### config.mk
export PLATFORM = asap7
export DESIGN_NAME = burrito_sequencer_flat
export DESIGN_NICKNAME = d
export VERILOG_FILES = /design/src/rtl/burrito_sequencer_if.sv /design/src/rtl/burrito_sequencer.sv /design/src/flat_wrapper.sv
export SDC_FILE = /design/constraint.sdc
export NUM_CORES = 1
export LEC_CHECK = 0
export BUFFER_PORTS_ARGS = -buffer_cell BUFx2_ASAP7_75t_R
export CAP_MARGIN = 20
export CELL_PAD_IN_SITES_DETAIL_PLACEMENT = 2
export CELL_PAD_IN_SITES_GLOBAL_PLACEMENT = 2
export CORE_UTILIZATION = 30
export CORNER = BC
export CTS_CLUSTER_DIAMETER = 30
export DETAILED_ROUTE_END_ITERATION = 7
export PLACE_DENSITY = 0.68
export SLEW_MARGIN = 30
export SYNTH_ARGS = -nofsm -noshare
export SYNTH_HDL_FRONTEND = slang
export SYNTH_SLANG_ARGS = --single-unit
### constraint.sdc
# times in ps, capacitances in fF
create_clock -name clk -period 250 [get_ports clk]
set_input_delay 75 -clock clk [delete_from_list [all_inputs] [get_ports clk]]
set_output_delay 75 -clock clk [all_outputs]
set_load 10 [all_outputs]
### src/rtl/burrito_sequencer_if.sv
// Instruction handshake and datapath-control bundle between an instruction source,
// the sequencer, and the Burrito register-file/ALU.
interface burrito_sequencer_if #(
  parameter int CNT_W = 16
);
  logic             InstrValid;
  logic [31:0]      InstrData;
  logic             InstrReady;
  logic             RegWrite;
  logic [4:0]       Addr_op1;
  logic [4:0]       Addr_op2;
  logic [4:0]       Addr_Destino;
  logic [2:0]       Operacion;
  logic             Busy;
  logic             Halted;
  logic [CNT_W-1:0] Retired;

  modport slave (
    input  InstrValid, InstrData,
    output InstrReady, RegWrite, Addr_op1, Addr_op2, Addr_Destino,
           Operacion, Busy, Halted, Retired
  );

  modport master (
    output InstrValid, InstrData,
    input  InstrReady, RegWrite, Addr_op1, Addr_op2, Addr_Destino,
           Operacion, Busy, Halted, Retired
  );
endinterface

### src/rtl/burrito_sequencer.sv
// Decodes 32-bit instruction words into Burrito datapath controls, with per-word
// repeat (vector) execution, address auto-increment and a terminal HALT.
module burrito_sequencer #(
  parameter int CNT_W = 16
) (
  input logic                clk,
  input logic                rst,
  burrito_sequencer_if.slave bus
);

  typedef enum logic [1:0] {S_IDLE, S_SETUP, S_WRITE, S_HALTED} state_t;

  localparam logic [1:0] K_ALU  = 2'b01;
  localparam logic [1:0] K_HALT = 2'b11;

  state_t           r_state;
  logic [2:0]       r_op;
  logic [4:0]       r_dest;
  logic [4:0]       r_op1;
  logic [4:0]       r_op2;
  logic             r_is_alu;
  logic             r_inc;
  logic [7:0]       r_rep;
  logic [7:0]       r_iter;
  logic             r_regwrite;
  logic             r_ready;
  logic             r_busy;
  logic             r_halted;
  logic [CNT_W-1:0] r_retired;

  logic       w_accept;
  logic [1:0] w_kind;
  logic       w_unused_bits;

  assign w_accept      = bus.InstrValid && r_ready;
  assign w_kind        = bus.InstrData[13:12];
  assign w_unused_bits = ^bus.InstrData[11:9];

  always_ff @(posedge clk) begin
    if (rst) begin
      r_state    <= S_IDLE;
      r_op       <= '0;
      r_dest     <= '0;
      r_op1      <= '0;
      r_op2      <= '0;
      r_is_alu   <= 1'b0;
      r_inc      <= 1'b0;
      r_rep      <= '0;
      r_iter     <= '0;
      r_regwrite <= 1'b0;
      r_ready    <= 1'b1;
      r_busy     <= 1'b0;
      r_halted   <= 1'b0;
      r_retired  <= '0;
    end else begin
      case (r_state)
        S_IDLE: begin
          if (w_accept) begin
            r_ready <= 1'b0;
            if (w_kind == K_HALT) begin
              r_state  <= S_HALTED;
              r_halted <= 1'b1;
            end else begin
              r_op     <= bus.InstrData[31:29];
              r_dest   <= bus.InstrData[28:24];
              r_op1    <= bus.InstrData[23:19];
              r_op2    <= bus.InstrData[18:14];
              r_is_alu <= (w_kind == K_ALU);
              r_inc    <= bus.InstrData[8];
              r_rep    <= bus.InstrData[7:0];
              r_iter   <= '0;
              r_busy   <= 1'b1;
              r_state  <= S_SETUP;
            end
          end
        end
        S_SETUP: begin
          r_regwrite <= r_is_alu;
          r_state    <= S_WRITE;
        end
        S_WRITE: begin
          // Addresses advance on the same edge RegWrite falls, so a write never sees them move.
          r_regwrite <= 1'b0;
          if (r_is_alu && (r_iter < r_rep)) begin
            r_iter <= r_iter + 8'd1;
            r_dest <= r_dest + 5'd1;
            if (r_inc) begin
              r_op1 <= r_op1 + 5'd1;
              r_op2 <= r_op2 + 5'd1;
            end
            r_state <= S_SETUP;
          end else begin
            r_retired <= r_retired + CNT_W'(1);
            r_ready   <= 1'b1;
            r_busy    <= 1'b0;
            r_state   <= S_IDLE;
          end
        end
        S_HALTED: begin
          r_regwrite <= 1'b0;
          r_ready    <= 1'b0;
        end
        default: r_state <= S_IDLE;
      endcase
    end
  end

  assign bus.InstrReady   = r_ready;
  assign bus.RegWrite     = r_regwrite;
  assign bus.Addr_op1     = r_op1;
  assign bus.Addr_op2     = r_op2;
  assign bus.Addr_Destino = r_dest;
  assign bus.Operacion    = r_op;
  assign bus.Busy         = r_busy;
  assign bus.Halted       = r_halted;
  assign bus.Retired      = r_retired;

endmodule

### src/flat_wrapper.sv
// flat-port wrapper written by rule: the top's interface ports become plain ports
module burrito_sequencer_flat 
#(
  parameter int CNT_W = 16
)
  (clk, rst, bus_InstrValid, bus_InstrData, bus_InstrReady, bus_RegWrite, bus_Addr_op1, bus_Addr_op2, bus_Addr_Destino, bus_Operacion, bus_Busy, bus_Halted, bus_Retired);
  burrito_sequencer_if #(.CNT_W(CNT_W)) bus_i ();
  input logic clk;
  input logic rst;
  input wire logic [$bits(bus_i.InstrValid)-1:0] bus_InstrValid;
  input wire logic [$bits(bus_i.InstrData)-1:0] bus_InstrData;
  output wire logic [$bits(bus_i.InstrReady)-1:0] bus_InstrReady;
  output wire logic [$bits(bus_i.RegWrite)-1:0] bus_RegWrite;
  output wire logic [$bits(bus_i.Addr_op1)-1:0] bus_Addr_op1;
  output wire logic [$bits(bus_i.Addr_op2)-1:0] bus_Addr_op2;
  output wire logic [$bits(bus_i.Addr_Destino)-1:0] bus_Addr_Destino;
  output wire logic [$bits(bus_i.Operacion)-1:0] bus_Operacion;
  output wire logic [$bits(bus_i.Busy)-1:0] bus_Busy;
  output wire logic [$bits(bus_i.Halted)-1:0] bus_Halted;
  output wire logic [$bits(bus_i.Retired)-1:0] bus_Retired;
  assign bus_i.InstrValid = bus_InstrValid;
  assign bus_i.InstrData = bus_InstrData;
  assign bus_InstrReady = bus_i.InstrReady;
  assign bus_RegWrite = bus_i.RegWrite;
  assign bus_Addr_op1 = bus_i.Addr_op1;
  assign bus_Addr_op2 = bus_i.Addr_op2;
  assign bus_Addr_Destino = bus_i.Addr_Destino;
  assign bus_Operacion = bus_i.Operacion;
  assign bus_Busy = bus_i.Busy;
  assign bus_Halted = bus_i.Halted;
  assign bus_Retired = bus_i.Retired;
  burrito_sequencer #(.CNT_W(CNT_W)) u_core (.clk(clk), .rst(rst), .bus(bus_i));
endmodule
[Word-level counts from Yosys, hierarchy flattened]
Cells that the tools add are included.
Cells by class
  reductions and logical operators: 16
  eq/ne operators: 10
  bitwise operators: 2
  multiplexer cells: 30
  $add $sub $neg: 5
  $lt $le $gt $ge: 1
Operators by type and width (number)
  $mux 5: 11
  $pmux 5 s2: 3
  $mux 8: 3
  $add 16x1->16 const B: 1
  $pmux 8 s2: 1
  $add 5x1->5 const B: 3
  $reduce_and 3->1: 3
  $add 8x1->8 const B: 1
  $lt 8x8->1: 1
  $reduce_and 4->1: 2
  $eq 2x2->1 const B: 3
  $mux 1: 6
  $ne 2x1->1 const B: 3
  $pmux 2 s3: 1
  $reduce_bool 3->1: 2
  $reduce_and 5->1: 1
  $eq 2x1->1 const B: 2
  $mux 2: 2
  $ne 2x2->1 const B: 2
  $pmux 1 s2: 2
  $reduce_and 2->1: 2
  $reduce_bool 2->1: 2
  $pmux 1 s3: 1
  $logic_and 1x1->1: 2
  3 further kinds: 4
Word-level totals
  output and inout bits: 38
  word-level logic and storage cells: 78
  flip-flop bits (word level): 58
  input bits: 35

[Logic depth before layout (Yosys ltp)]
Gate-level depths: netlist of run 1.
  word-level depth: 4
  depth in mapped cells: 9
  depth with buffers taken out: 7

[Least setup slack after synthesis of run 1]
No wires, ideal clock.
  path kind: reg2reg
  start point: reg u_core.r_iter[6]
  end point: reg u_core.r_retired[2], in the netlist u_core.bus.Retired[2]
  path slack: 8.9 ps
  arrival time: 226.1 ps
  required time: 235.0 ps
  clock period less this slack: 241.1 ps
  setup time: 15.0 ps
  buffers on the path: 1
  cell stages (with the launch flop): 9
  cells stage by stage: DFFHQNx1 -> XNOR2x2 -> AND2x2 -> AND3x1 -> AOI211x1 -> BUFx3 -> OR4x1 -> XNOR2x2 -> AND2x2
Between the ends
  word-level cells in the longest chain between the ends: 4
Ends and longest elaborated chain
  from (decl): RTL line burrito_sequencer.sv:24  | logic [7:0] r_iter;
  from (signal assigned): RTL line burrito_sequencer.sv:85  | r_iter <= r_iter + 8'd1;
  $lt 8x8->1: RTL line burrito_sequencer.sv:84  | if (r_is_alu && (r_iter < r_rep)) begin
  $logic_and 1x1->1: RTL line burrito_sequencer.sv:84
  $not 1->1 (no line)
  $reduce_and 2->1 (no line)
  to (signal assigned): RTL line burrito_sequencer.sv:93  | r_retired <= r_retired + CNT_W'(1);
  to (decl): RTL line burrito_sequencer.sv:29  | logic [CNT_W-1:0] r_retired;
No other way between the ends.
A chain may end at the register's enable or synchronous reset.

[Final worst setup path of run 1]
  start point: reg u_core.r_iter[7]
  end point: reg u_core.r_op1[4], in the netlist u_core.bus.Addr_op1[4]
Between the ends
  word-level cells in the longest chain between the ends: 4
Ends and longest elaborated chain
  $lt 8x8->1: RTL line burrito_sequencer.sv:84
  $logic_and 1x1->1: RTL line burrito_sequencer.sv:84
  $ne 2x1->1 (no line)
  $reduce_and 5->1 (no line)
  to (signal assigned): RTL line burrito_sequencer.sv:66  | r_op1 <= bus.InstrData[23:19];
  to (signal assigned): RTL line burrito_sequencer.sv:88  | r_op1 <= r_op1 + 5'd1;
  to (decl): RTL line burrito_sequencer.sv:19  | logic [4:0] r_op1;
No other way between the ends.

==> impl_metrics.json, run 1 <==
{
  "p_leak_nw": 34.9,
  "route.vias.total": 3552,
  "rows": 45,
  "reg2reg_to": "u_core.bus.Addr_op1[4]$_SDFFE_PP0P_",
  "cp_slowest_cell": "DFFHQNx1",
  "netlist_area_sq_um": 45.6,
  "post-cts-setup-buffers": 0,
  "dieArea_sq_um": 205,
  "cts_resized": 0,
  "finalHoldViolations": 0,
  "syn_inst": 363,
  "yosysTopAreaCell": "DFFHQNx1",
  "vias_per_cell": 6.59,
  "synth_cell_types": 32,
  "critPathMaxStageDelay_ps": 46,
  "drt_iter0_drc": 74,
  "rr_worst_depth": 7,
  "grt_util_all_layers_pct": 6.69,
  "cts_tree": "done",
  "outcome": "completed",
  "avgRoutedWirePerCell_um": 2.01,
  "fin_setup_tns_ps": 0,
  "cts.clk_slew.worst_paths_ps": 16,
  "worstSetupEndpoint": "u_core.bus.Addr_op1[4]$_SDFFE_PP0P_",
  "clock_latency_ps": 46,
  "critPathCaptureType": "flip-flop",
  "start_util_pct": 30.6,
  "htreeDepth": 3,
  "worst_pin_slew_ps": 75.5,
  "async_reset_ff_share_pct": 0,
  "drive_gt1_share_pct": 39.4,
  "synth_compound_area_share_pct": 25.9,
  "synth-seq-cells": 58,
  "rr_startpoint": "u_core.r_iter[7]$_SDFFE_PP0P_",
  "yosys.area_share.adder_pct": 0,
  "min_period_ps": 237,
  "final_antenna_net_count": 0,
  "p_sw_uw": 274,
  "yosys.area_share.xor_xnor_pct": 3.17,
  "rsz0062_at_grt": "no",
  "critPathMaxFanout": 15,
  "slew_violations": 0,
  "ys_seq_area_share_pct": 37.1,
  "hold_class": "reg2reg",
  "yosys.area_share.simple_pct": 25.4,
  "finClkSkew_ps": 2.80,
  "crit_family": "compound AO/OA/AOI/OAI gates",
  "p_per_area_mw_per_mm2": 16700,
  "fmax_mhz": 4210,
  "firstDrtPassIters": 5,
  "diodes": 0,
  "cp.required_ps": 283,
  "syn_avg_cell_area_sq_um": 0.126,
  "netSwitchingFraction_pct": 29.4,
  "yosysWarnings": 1,
  "cts_buffers": 9,
  "yosysMostFrequentCell": "DFFHQNx1",
  "crit_start": "u_core.r_iter[7]$_SDFFE_PP0P_",
  "area_delta_synth_final_pct": 22.0,
  "routed_wl_um": 1080,
  "die_w_um": 14.3,
  "cts_hold_buf": 0,
  "die_h_um": 14.3,
  "io-pin-count": 73,
  "gp_congestion": 0.526,
  "syn-num-nets": 398,
  "crit_type": "reg2reg",
  "p_seq_share_pct": 43.0,
  "startpoint_type": "flip-flop",
  "root_buffer": "BUFx4",
  "clockBufferDepth": 2,
  "crit_buf_inv": 0,
  "drc_errors": 0,
  "crit_cells": 7,
  "synth_comb_area_leader": "compound AO/OA/AOI/OAI gates",
  "cp_cell_sequence": "XNOR2x2, AND2x2, OA211x2, AO211x2, OA21x2, OR4x1, AOI221x1",
  "intPower_uw": 656,
  "p_comb_share_pct": 22.3,
  "slew-limit-headroom_pct": 76.4,
  "yosys-top-cells-area": "DFFHQNx1 37%, NAND2x1 5.4%, INVx1 4.8%, OA211x2 4.4%, OR3x1 4.2%",
  "core_region_area_sq_um": 149,
  "fin_crit_sh_pct": 94.9,
  "grt-ovfl-total": 0,
  "post-dp-hpwl_um": 786,
  "clock-sinks": 58,
  "drv_cap": 0,
  "ys_top_cells_by_count": "58 x DFFHQNx1, 50 x INVx1, 28 x NAND2x1, 22 x OR3x1, 20 x AO21x1",
  "crit_arrival_ps": 271,
  "final_nets": 479,
  "total_power_uw": 929,
  "yosysTopAreaCellShare_pct": 37.1,
  "synth_ff_type": "DFFHQNx1",
  "ir_drop_mv": 2.97,
  "grt_max_degree": 29,
  "portBuffers": 69,
  "grt_pass1_vias": 3659,
  "setup_violations": 0,
  "reg2reg_slack_ps": 13,
  "grt_pass1_wl_um": 1770,
  "power.share.clock_pct": 34.6
}
through the flow:
stage	hold WS, ps	std cells	worst slack (ps)	util [%]	instance area (sq um)
6_report	40.7	539	12.7	37.3	55.6
5_1_grt	43.0	539	5.15	37.3	55.6
3_5_place_dp	40.5	523	9.87	36.0	53.6
3_3_place_gp	40.5	523	9.88	36.0	53.6
4_1_cts	40.9	539	11.9	37.3	55.6
2_1_floorplan	38.8	363	8.88	-	45.6
power groups by stage:
stage / Sequential, mW / Clock [mW] / Combinational [mW]
floorplan: 0.410 / 0 / 0.165
global placement: 0.412 / 0 / 0.208
detailed placement: 0.412 / 0 / 0.209
CTS: 0.400 / 0.328 / 0.210
global route: 0.402 / 0.340 / 0.217
finish: 0.400 / 0.322 / 0.208
routing by layer:
metal / up-vias / routed length, um / GRT usage, % / share of wire, %
M1: 1430 / - / - / -
M2: 1928 / 456 / 14.7 / 42
M3: 153 / 503 / 12.8 / 47
M4: 41 / 85 / 2.50 / 7.9
M5: 0 / 35 / 2.57 / 3.2
M6: 0 / 0 / 0 / 0
M7: - / 0 / 0 / 0
worst min path at each step:
| stage | slack, ps | depth (start not counted) | to | start |
|---|---|---|---|---|
| floorplan | 39 | 1 | u_core.bus.Retired[4]$_SDFFE_PP0P_ | u_core.bus.Retired[4]$_SDFFE_PP0P_ |
| global placement | 40 | 1 | u_core.bus.Retired[4]$_SDFFE_PP0P_ | u_core.bus.Retired[4]$_SDFFE_PP0P_ |
| detailed placement | 41 | 1 | u_core.bus.Retired[7]$_SDFFE_PP0P_ | u_core.bus.Retired[7]$_SDFFE_PP0P_ |
| CTS | 41 | 1 | u_core.bus.Retired[7]$_SDFFE_PP0P_ | u_core.bus.Retired[7]$_SDFFE_PP0P_ |
| global route | 43 | 1 | u_core.bus.Retired[4]$_SDFFE_PP0P_ | u_core.bus.Retired[4]$_SDFFE_PP0P_ |
| finish | 41 | 1 | u_core.bus.Retired[7]$_SDFFE_PP0P_ | u_core.bus.Retired[7]$_SDFFE_PP0P_ |
cell families (layout without fill, tap and decap cells):
group | after synthesis | after routing
AOI/OAI and AO/OA | 99 | 99
and+or+nand+nor | 126 | 126
DFF | 58 | 58
buffers and inverters | 71 | 157
xor gates and xnor gates | 9 | 9
worst reg2reg max path: stages (launching register included):
cell and delay [ps]:
DFFHQNx1 46, XNOR2x2 28, AND2x2 15, OA211x2 29, AO211x2 24, OA21x2 37
OR4x1 33, AOI221x1 13
registers in the layout, indices dropped and copies added, names as in the netlist:
register,cells
u_core.bus.InstrReady,1
u_core.r_rep,8
u_core.bus.Operacion,3
u_core.r_iter,8
u_core.bus.RegWrite,1
u_core.bus.Addr_op1,5
u_core.bus.Halted,1
u_core.bus.Addr_Destino,5
u_core.r_state,2
u_core.r_inc,1
u_core.r_is_alu,1
u_core.bus.Retired,16
u_core.bus.Addr_op2,5
u_core.bus.Busy,1
final cells by class:
type | instances | area (sq um)
inverter | 50 | 2.19
clock buffer | 16 | 1.95
tap | 90 | 2.62
sequential | 58 | 16.9
multi-input combinational | 234 | 24.8
timing repair buffer | 91 | 7.07
fill | 931 | 93.4
cells in the final DEF (no fill, tap or decap), drive strengths merged, types with 3 or more instances in the layout:
cell type / synthesis / final
AND2: 14 / 14
AND3: 15 / 15
AND4: 4 / 4
AO21: 20 / 20
AO22: 7 / 7
AO221: 4 / 4
AO32: 12 / 12
AOI21: 10 / 10
AOI211: 3 / 3
BUF: 21 / 107
DFFHQN: 58 / 58
INV: 50 / 50
NAND2: 28 / 28
NOR2: 18 / 18
OA21: 10 / 10
OA211: 17 / 17
OAI21: 10 / 10
OR2: 7 / 7
OR3: 27 / 27
OR4: 10 / 10
XNOR2: 9 / 9
Power figures use the tool's default switching activity.
==> inputs of run 2 (changes only) <==
- BUFFER_PORTS_ARGS: -buffer_cell BUFx2_ASAP7_75t_R -> not set
- DONT_BUFFER_PORTS: not set -> 1
- GPL_TIMING_DRIVEN: not set -> 0
- PLACE_DENSITY: 0.68 -> 0.62
==> run 2 against run 1 <==
Effect of this change:
- maximum frequency is 2.1% lower
- combinational power decreased by 9%
- via count fell by 4.5%
- setup slack worse by 5.1 ps
- sequential cell count stayed put
- clock skew is 0.095 ps higher
- sequential power is essentially flat
- die area did not move
- sequential share of layout area grew 2.3 points
- cell count decreased by 11%
==> impl_metrics.json, run 2 (synthesis gave the netlist of run 1 again) <==
{
  "routed_wl_um": 1210,
  "rsz0062_at_grt": "no",
  "grt-ovfl-total": 0,
  "cp_common_cell": "OA21x2",
  "critPathCaptureType": "flip-flop",
  "finalHoldViolations": 0,
  "critPathMaxStageDelay_ps": 46,
  "io-pin-count": 73,
  "startpoint_type": "flip-flop",
  "setup_slack_ps": 7.60,
  "cts.clk_slew.worst_paths_ps": 15,
  "drc_errors": 0,
  "clockBufferDepth": 2,
  "firstDrtPassIters": 3,
  "dpl-instance-area_sq_um": 48.2,
  "cp_cell_sequence": "XNOR2x2, AND2x2, OA211x2, AO211x2, OAI21x1, BUFx2, OA21x2, OA21x2",
  "critPathMaxFanout": 10,
  "fmax_mhz": 4130,
  "final_area_sq_um": 51.7,
  "dieArea_sq_um": 205,
  "clock-sinks": 58,
  "diodes": 0,
  "cts_hold_buf": 0,
  "final_antenna_net_count": 0,
  "fin_crit_sh_pct": 97.0,
  "gp_congestion": 0.557,
  "clock_latency_ps": 47,
  "p_leak_nw": 32.1,
  "avgRoutedWirePerCell_um": 2.51,
  "place_inst": 453,
  "rr_worst_depth": 8,
  "setup_violations": 0,
  "core_region_area_sq_um": 149,
  "root_buffer": "BUFx4",
  "slew-limit-headroom_pct": 73.6,
  "outcome": "completed",
  "mostFrequentLayoutCells": "57 x DFFHQNx1, 49 x INVx1, 28 x NAND2x1",
  "grt_pass1_vias": 3389,
  "area_delta_synth_final_pct": 13.4,
  "place_worst_setup_slack_ps": -11.0,
  "finClkSkew_ps": 2.90,
  "grt_pass1_wl_um": 1820,
  "drv_cap": 0,
  "cp.required_ps": 289,
  "die_w_um": 14.3,
  "cts_tree": "done",
  "drt_iter0_drc": 68,
  "portBuffers": 0,
  "final_nets": 420,
  "vias_per_cell": 7.07,
  "p_per_area_mw_per_mm2": 18900,
  "ir_drop_mv": 3.17,
  "final_common_cell": "DFFHQNx1",
  "post-route-util_pct": 34.7,
  "hold_class": "in2reg",
  "min_period_ps": 242,
  "grt_max_degree": 11,
  "route.vias.total": 3392,
  "htreeDepth": 3,
  "worst_pin_slew_ps": 84.4,
  "slew_violations": 0,
  "largest_reg_flops": 16,
  "start_util_pct": 30.6,
  "drive_gt1_share_pct": 31.0,
  "crit_arrival_ps": 282,
  "min_path_cells": 2,
  "stdcell_count": 480,
  "cp_slowest_cell": "DFFHQNx1",
  "cts_buffers": 9,
  "rows": 45,
  "post-dp-hpwl_um": 870,
  "grt_util_all_layers_pct": 7.21,
  "die_h_um": 14.3,
  "crit_type": "reg2reg"
}
==> run 2: cell types whose count changed in the layout (fill, tap and decap cells not counted), sizes merged <==
cell  before  now
BUF      107   47
INV       50   51
==> run 2: critical path, delay by kind of cell (launching register included) <==
family,cells,cell delay (ps)
simple gates,1,16
compound gates,5,110
buf+inv,1,33
xor+xnor,1,27
flops,1,46
==> run 2: worst paths after layout <==
| check | from | endpoint | slack (ps) |
|---|---|---|---|
| worst min register to register | u_core.bus.Retired[4]$_SDFFE_PP0P_ | u_core.bus.Retired[4]$_SDFFE_PP0P_ | 40 |
| worst max register to register | u_core.r_rep[7]$_SDFFE_PP0P_ | u_core.bus.Addr_Destino[0]$_SDFFE_PP0P_ | 8 |
| worst max-delay path | u_core.r_rep[7]$_SDFFE_PP0P_ | u_core.bus.Addr_Destino[0]$_SDFFE_PP0P_ | 8 |
| worst min-delay path | rst | u_core.bus.Retired[15]$_SDFFE_PP0P_ | 33 |
==> run 2: area by class of cell <==
cell class                      instances  area (sq um)
Fill cell                             837          97.3
Multi-Input combinational cell        234          24.9
Sequential cell                        58          16.9
Tap cell                               90          2.62
Clock buffer                           15          2.29
Inverter                               50          2.20
Buffer                                 20          1.57
Timing Repair Buffer                   12          1.04
Clock inverter                          1        0.0729
==> run 2: timing repair <==
action | CTS | global route
pin swaps | 1 | 3
gates resized for setup | 1 | 2
setup buffers | 6 | 5
setup endpoints to repair | 8 | 16
cloned | 0 | 1
==> run 2: per-layer routing <==
layer	global-route usage, %	vias to the layer above	routed length (um)
M1	-	1312	-
M2	15.7	1891	513
M3	13.9	135	564
M4	2.62	54	73
M5	3.07	0	53
M6	0	0	0
M7	0	-	0
==> run 2: where the power goes <==
part           leakage, nW  internal (mW)  switching [mW]
clock network         2.05          0.240           0.145
registers             9.52          0.379          0.0209
logic                 20.5         0.0707           0.118
==> run 2: stage by stage <==
step                setup TNS (ps)  hold WS (ps)  power [mW]
finish                           0          32.6       0.974
global route                     0          29.2        1.00
CTS                              0          29.9       0.980
detailed placement            -176          40.7       0.598
global placement              -150          40.6       0.597
floorplan                        0          38.8       0.575
==> inputs of run 3 (changes only) <==
- ABC_AREA: not set -> 1
- PLACE_DENSITY: 0.62 -> 0.61
==> run 3 against run 2 <==
Effect of this change:
- clock skew about the same
- synthesized cell count increased by 22%
- global-route usage decreased by 0.52 points
- first-iteration DRC count decreased by 69%
- sequential cell count unchanged
- die area increased by 17%
- register-to-register slack improved by 5 ps
- combinational power increased by 43%
- sequential power increased by 1%
- via count increased by 5.4%
- clock power decreased by 17%
- synthesized area increased by 20%
==> impl_metrics.json, run 3 <==
{
  "setup_violations": 0,
  "grt_pass1_vias": 3718,
  "die_w_um": 15.5,
  "ys_top_cells_by_count": "64 x INVx1, 58 x DFFHQNx1, 44 x NOR2x1, 41 x AOI21x1, 37 x NAND2x1",
  "synth_cell_types": 30,
  "yosysTopAreaCellShare_pct": 31.0,
  "p_per_area_mw_per_mm2": 16700,
  "final_antenna_net_count": 0,
  "grt_util_all_layers_pct": 6.69,
  "drive_gt1_share_pct": 25.2,
  "diodes": 0,
  "total_power_uw": 995,
  "cp.required_ps": 285,
  "syn_inst": 443,
  "vias_per_cell": 6.36,
  "synth_compound_area_share_pct": 25.2,
  "critPathCaptureType": "flip-flop",
  "yosysTopAreaCell": "DFFHQNx1",
  "crit_type": "reg2reg",
  "cts.clk_slew.worst_paths_ps": 16,
  "area_delta_synth_final_pct": 9.55,
  "clock-sinks": 58,
  "yosys-top-cells-area": "DFFHQNx1 31%, AOI21x1 8.8%, NOR2x1 7.1%, OAI21x1 6.6%, XOR2x2 6.2%",
  "async_reset_ff_share_pct": 0,
  "cts_tree": "done",
  "busiest_layer": "M2",
  "fin_crit_sh_pct": 94.9,
  "rows": 49,
  "synth-seq-cells": 58,
  "cp_cell_sequence": "INVx3, NOR2x1, INVx1, AOI21x1, OAI21x1, AOI21x1, AOI21x1, BUFx6f, OAI21x1, AOI21x1",
  "routed_wl_um": 1260,
  "post-dp-hpwl_um": 957,
  "clockBufferDepth": 2,
  "clock_latency_ps": 47,
  "drc_errors": 0,
  "hold_class": "in2reg",
  "hold_start": "bus_InstrData[31]",
  "m2_usage_pct": 13.7,
  "ys_seq_area_share_pct": 31.0,
  "reg2reg_slack_ps": 13,
  "avgRoutedWirePerCell_um": 2.24,
  "fillers": 1026,
  "critPathMaxStageDelay_ps": 54,
  "ir_drop_mv": 2.59,
  "grt_max_degree": 11,
  "startpoint_type": "flip-flop",
  "core_region_area_sq_um": 178,
  "rr_startpoint": "u_core.r_iter[7]$_SDFFE_PP0P_",
  "min_period_ps": 237,
  "mostFrequentLayoutCells": "64 x INVx1, 58 x DFFHQNx1, 44 x NOR2x1",
  "synth_comb_area_leader": "simple AND/OR/NAND/NOR gates",
  "yosysWarnings": 1,
  "die_h_um": 15.5,
  "start_util_pct": 30.6,
  "final_common_cell": "INVx1",
  "worst_pin_slew_ps": 101,
  "io-pin-count": 73,
  "fmax_mhz": 4220,
  "root_buffer": "BUFx4",
  "outcome": "completed",
  "setup_slack_ps": 12.8,
  "yosys.area_share.simple_pct": 26.5,
  "drv_cap": 0,
  "crit_arrival_ps": 273,
  "htreeDepth": 3,
  "critPathMaxFanout": 10,
  "synth_ff_type": "DFFHQNx1",
  "largest_reg_flops": 16,
  "cp_common_cell": "AOI21x1",
  "grt_pass1_wl_um": 1980,
  "slew_violations": 0,
  "gp_congestion": 0.559,
  "yosysMostFrequentCell": "INVx1",
  "p_leak_nw": 36.4,
  "grt-ovfl-total": 0,
  "multi_input_area_sq_um": 32.5,
  "firstDrtPassIters": 3,
  "cts_buffers": 9,
  "dieArea_sq_um": 240,
  "crit_start": "u_core.r_iter[7]$_SDFFE_PP0P_",
  "slew-limit-headroom_pct": 68.5,
  "yosys.area_share.adder_pct": 0,
  "cp_slowest_cell": "DFFHQNx1",
  "syn-num-nets": 478,
  "seqCellArea_sq_um": 16.9,
  "place_worst_setup_slack_ps": 7.52,
  "final_nets": 494,
  "finClkSkew_ps": 2.87,
  "finalHoldViolations": 0,
  "use_m3_pct": 13.4,
  "grtUsagem4_pct": 2.76,
  "netlist_area_sq_um": 54.5,
  "route.vias.total": 3574,
  "fin_setup_tns_ps": 0,
  "cts_hold_buf": 0,
  "yosys.area_share.xor_xnor_pct": 7.97,
  "drt_iter0_drc": 21,
  "post-route-util_pct": 33.6,
  "rsz0062_at_grt": "no",
  "portBuffers": 0,
  "syn_avg_cell_area_sq_um": 0.123
}
==> run 3: cell count changes after synthesis, moves of 7 or more <==
cell     delta
INVx1      +14
NOR2x2      +7
NAND3x1    +12
AO32x1     -12
OAI21x1    +21
NAND2x1     +9
NOR2x1     +26
OR3x1      -22
OA211x2    -15
BUFx2       -9
AOI21x1    +31
XOR2x2     +21
==> run 3: final timing paths <==
| kind | to | cells after the start |
|---|---|---|
| setup / recovery | u_core.bus.Addr_op2[1]$_SDFFE_PP0P_ | 10 |
| hold / removal | u_core.bus.Operacion[2]$_SDFFE_PP0P_ | 1 |
| setup reg to reg | u_core.bus.Addr_op2[1]$_SDFFE_PP0P_ | 10 |
| hold reg to reg | u_core.bus.Addr_Destino[3]$_SDFFE_PP0P_ | 1 |
==> run 3: cells by family (layout without fill, tap and decap cells) <==
| family | after synthesis | in the layout |
|---|---|---|
| XOR/XNOR | 27 | 27 |
| flip-flops | 58 | 58 |
| buffers and inverters | 89 | 110 |
| AO/OA/AOI/OAI | 123 | 123 |
| AND/OR/NAND/NOR | 146 | 146 |
==> run 3: worst max-delay path, delay by kind of cell (launching register included) <==
family                 cells  cell delay, ps
buffers and inverters      3              58
and+or+nand+nor            1              14
DFF                        1              54
AOI/OAI and AO/OA          6              89
==> run 3: final cells by class <==
cell class                 instances  area share, %
timing repair buffer               5          0.733
sequential                        58           28.3
inverter                          71           5.45
multi-input combinational        296           54.5
buffer                            18           3.03
clock buffer                      13           2.83
clock inverter                     3          0.366
tap                               98           4.79
==> run 3: routing by layer <==
layer  routed length, um  part of all wire, %  up-vias
M1                     -                    -     1452
M2                   510                   40     1953
M3                   604                   48      117
M4                    84                  6.7       52
M5                    62                  4.9        0
M6                     0                    0        0
M7                     0                    0        -
==> run 3: per-stage QoR <==
stage	instances	cell area, sq um	hold slack [ps]
floorplan	443	54.5	35.2
global placement	541	57.3	36.2
detailed placement	541	57.3	36.7
CTS	557	59.3	24.7
global route	562	59.7	22.7
finish	562	59.7	26.6
==> run 3: report_power, final <==
group          internal [mW]  leakage, nW  switching (mW)
clock network          0.177         1.56           0.143
logic                 0.0898         25.4           0.181
registers              0.384         9.48          0.0205
==> run 3: what timing repair did <==
| item | in CTS | in global routing |
|---|---|---|
| setup buffers | 0 | 5 |
| setup endpoints to repair | 0 | 9 |
| gates resized for setup | 0 | 0 |
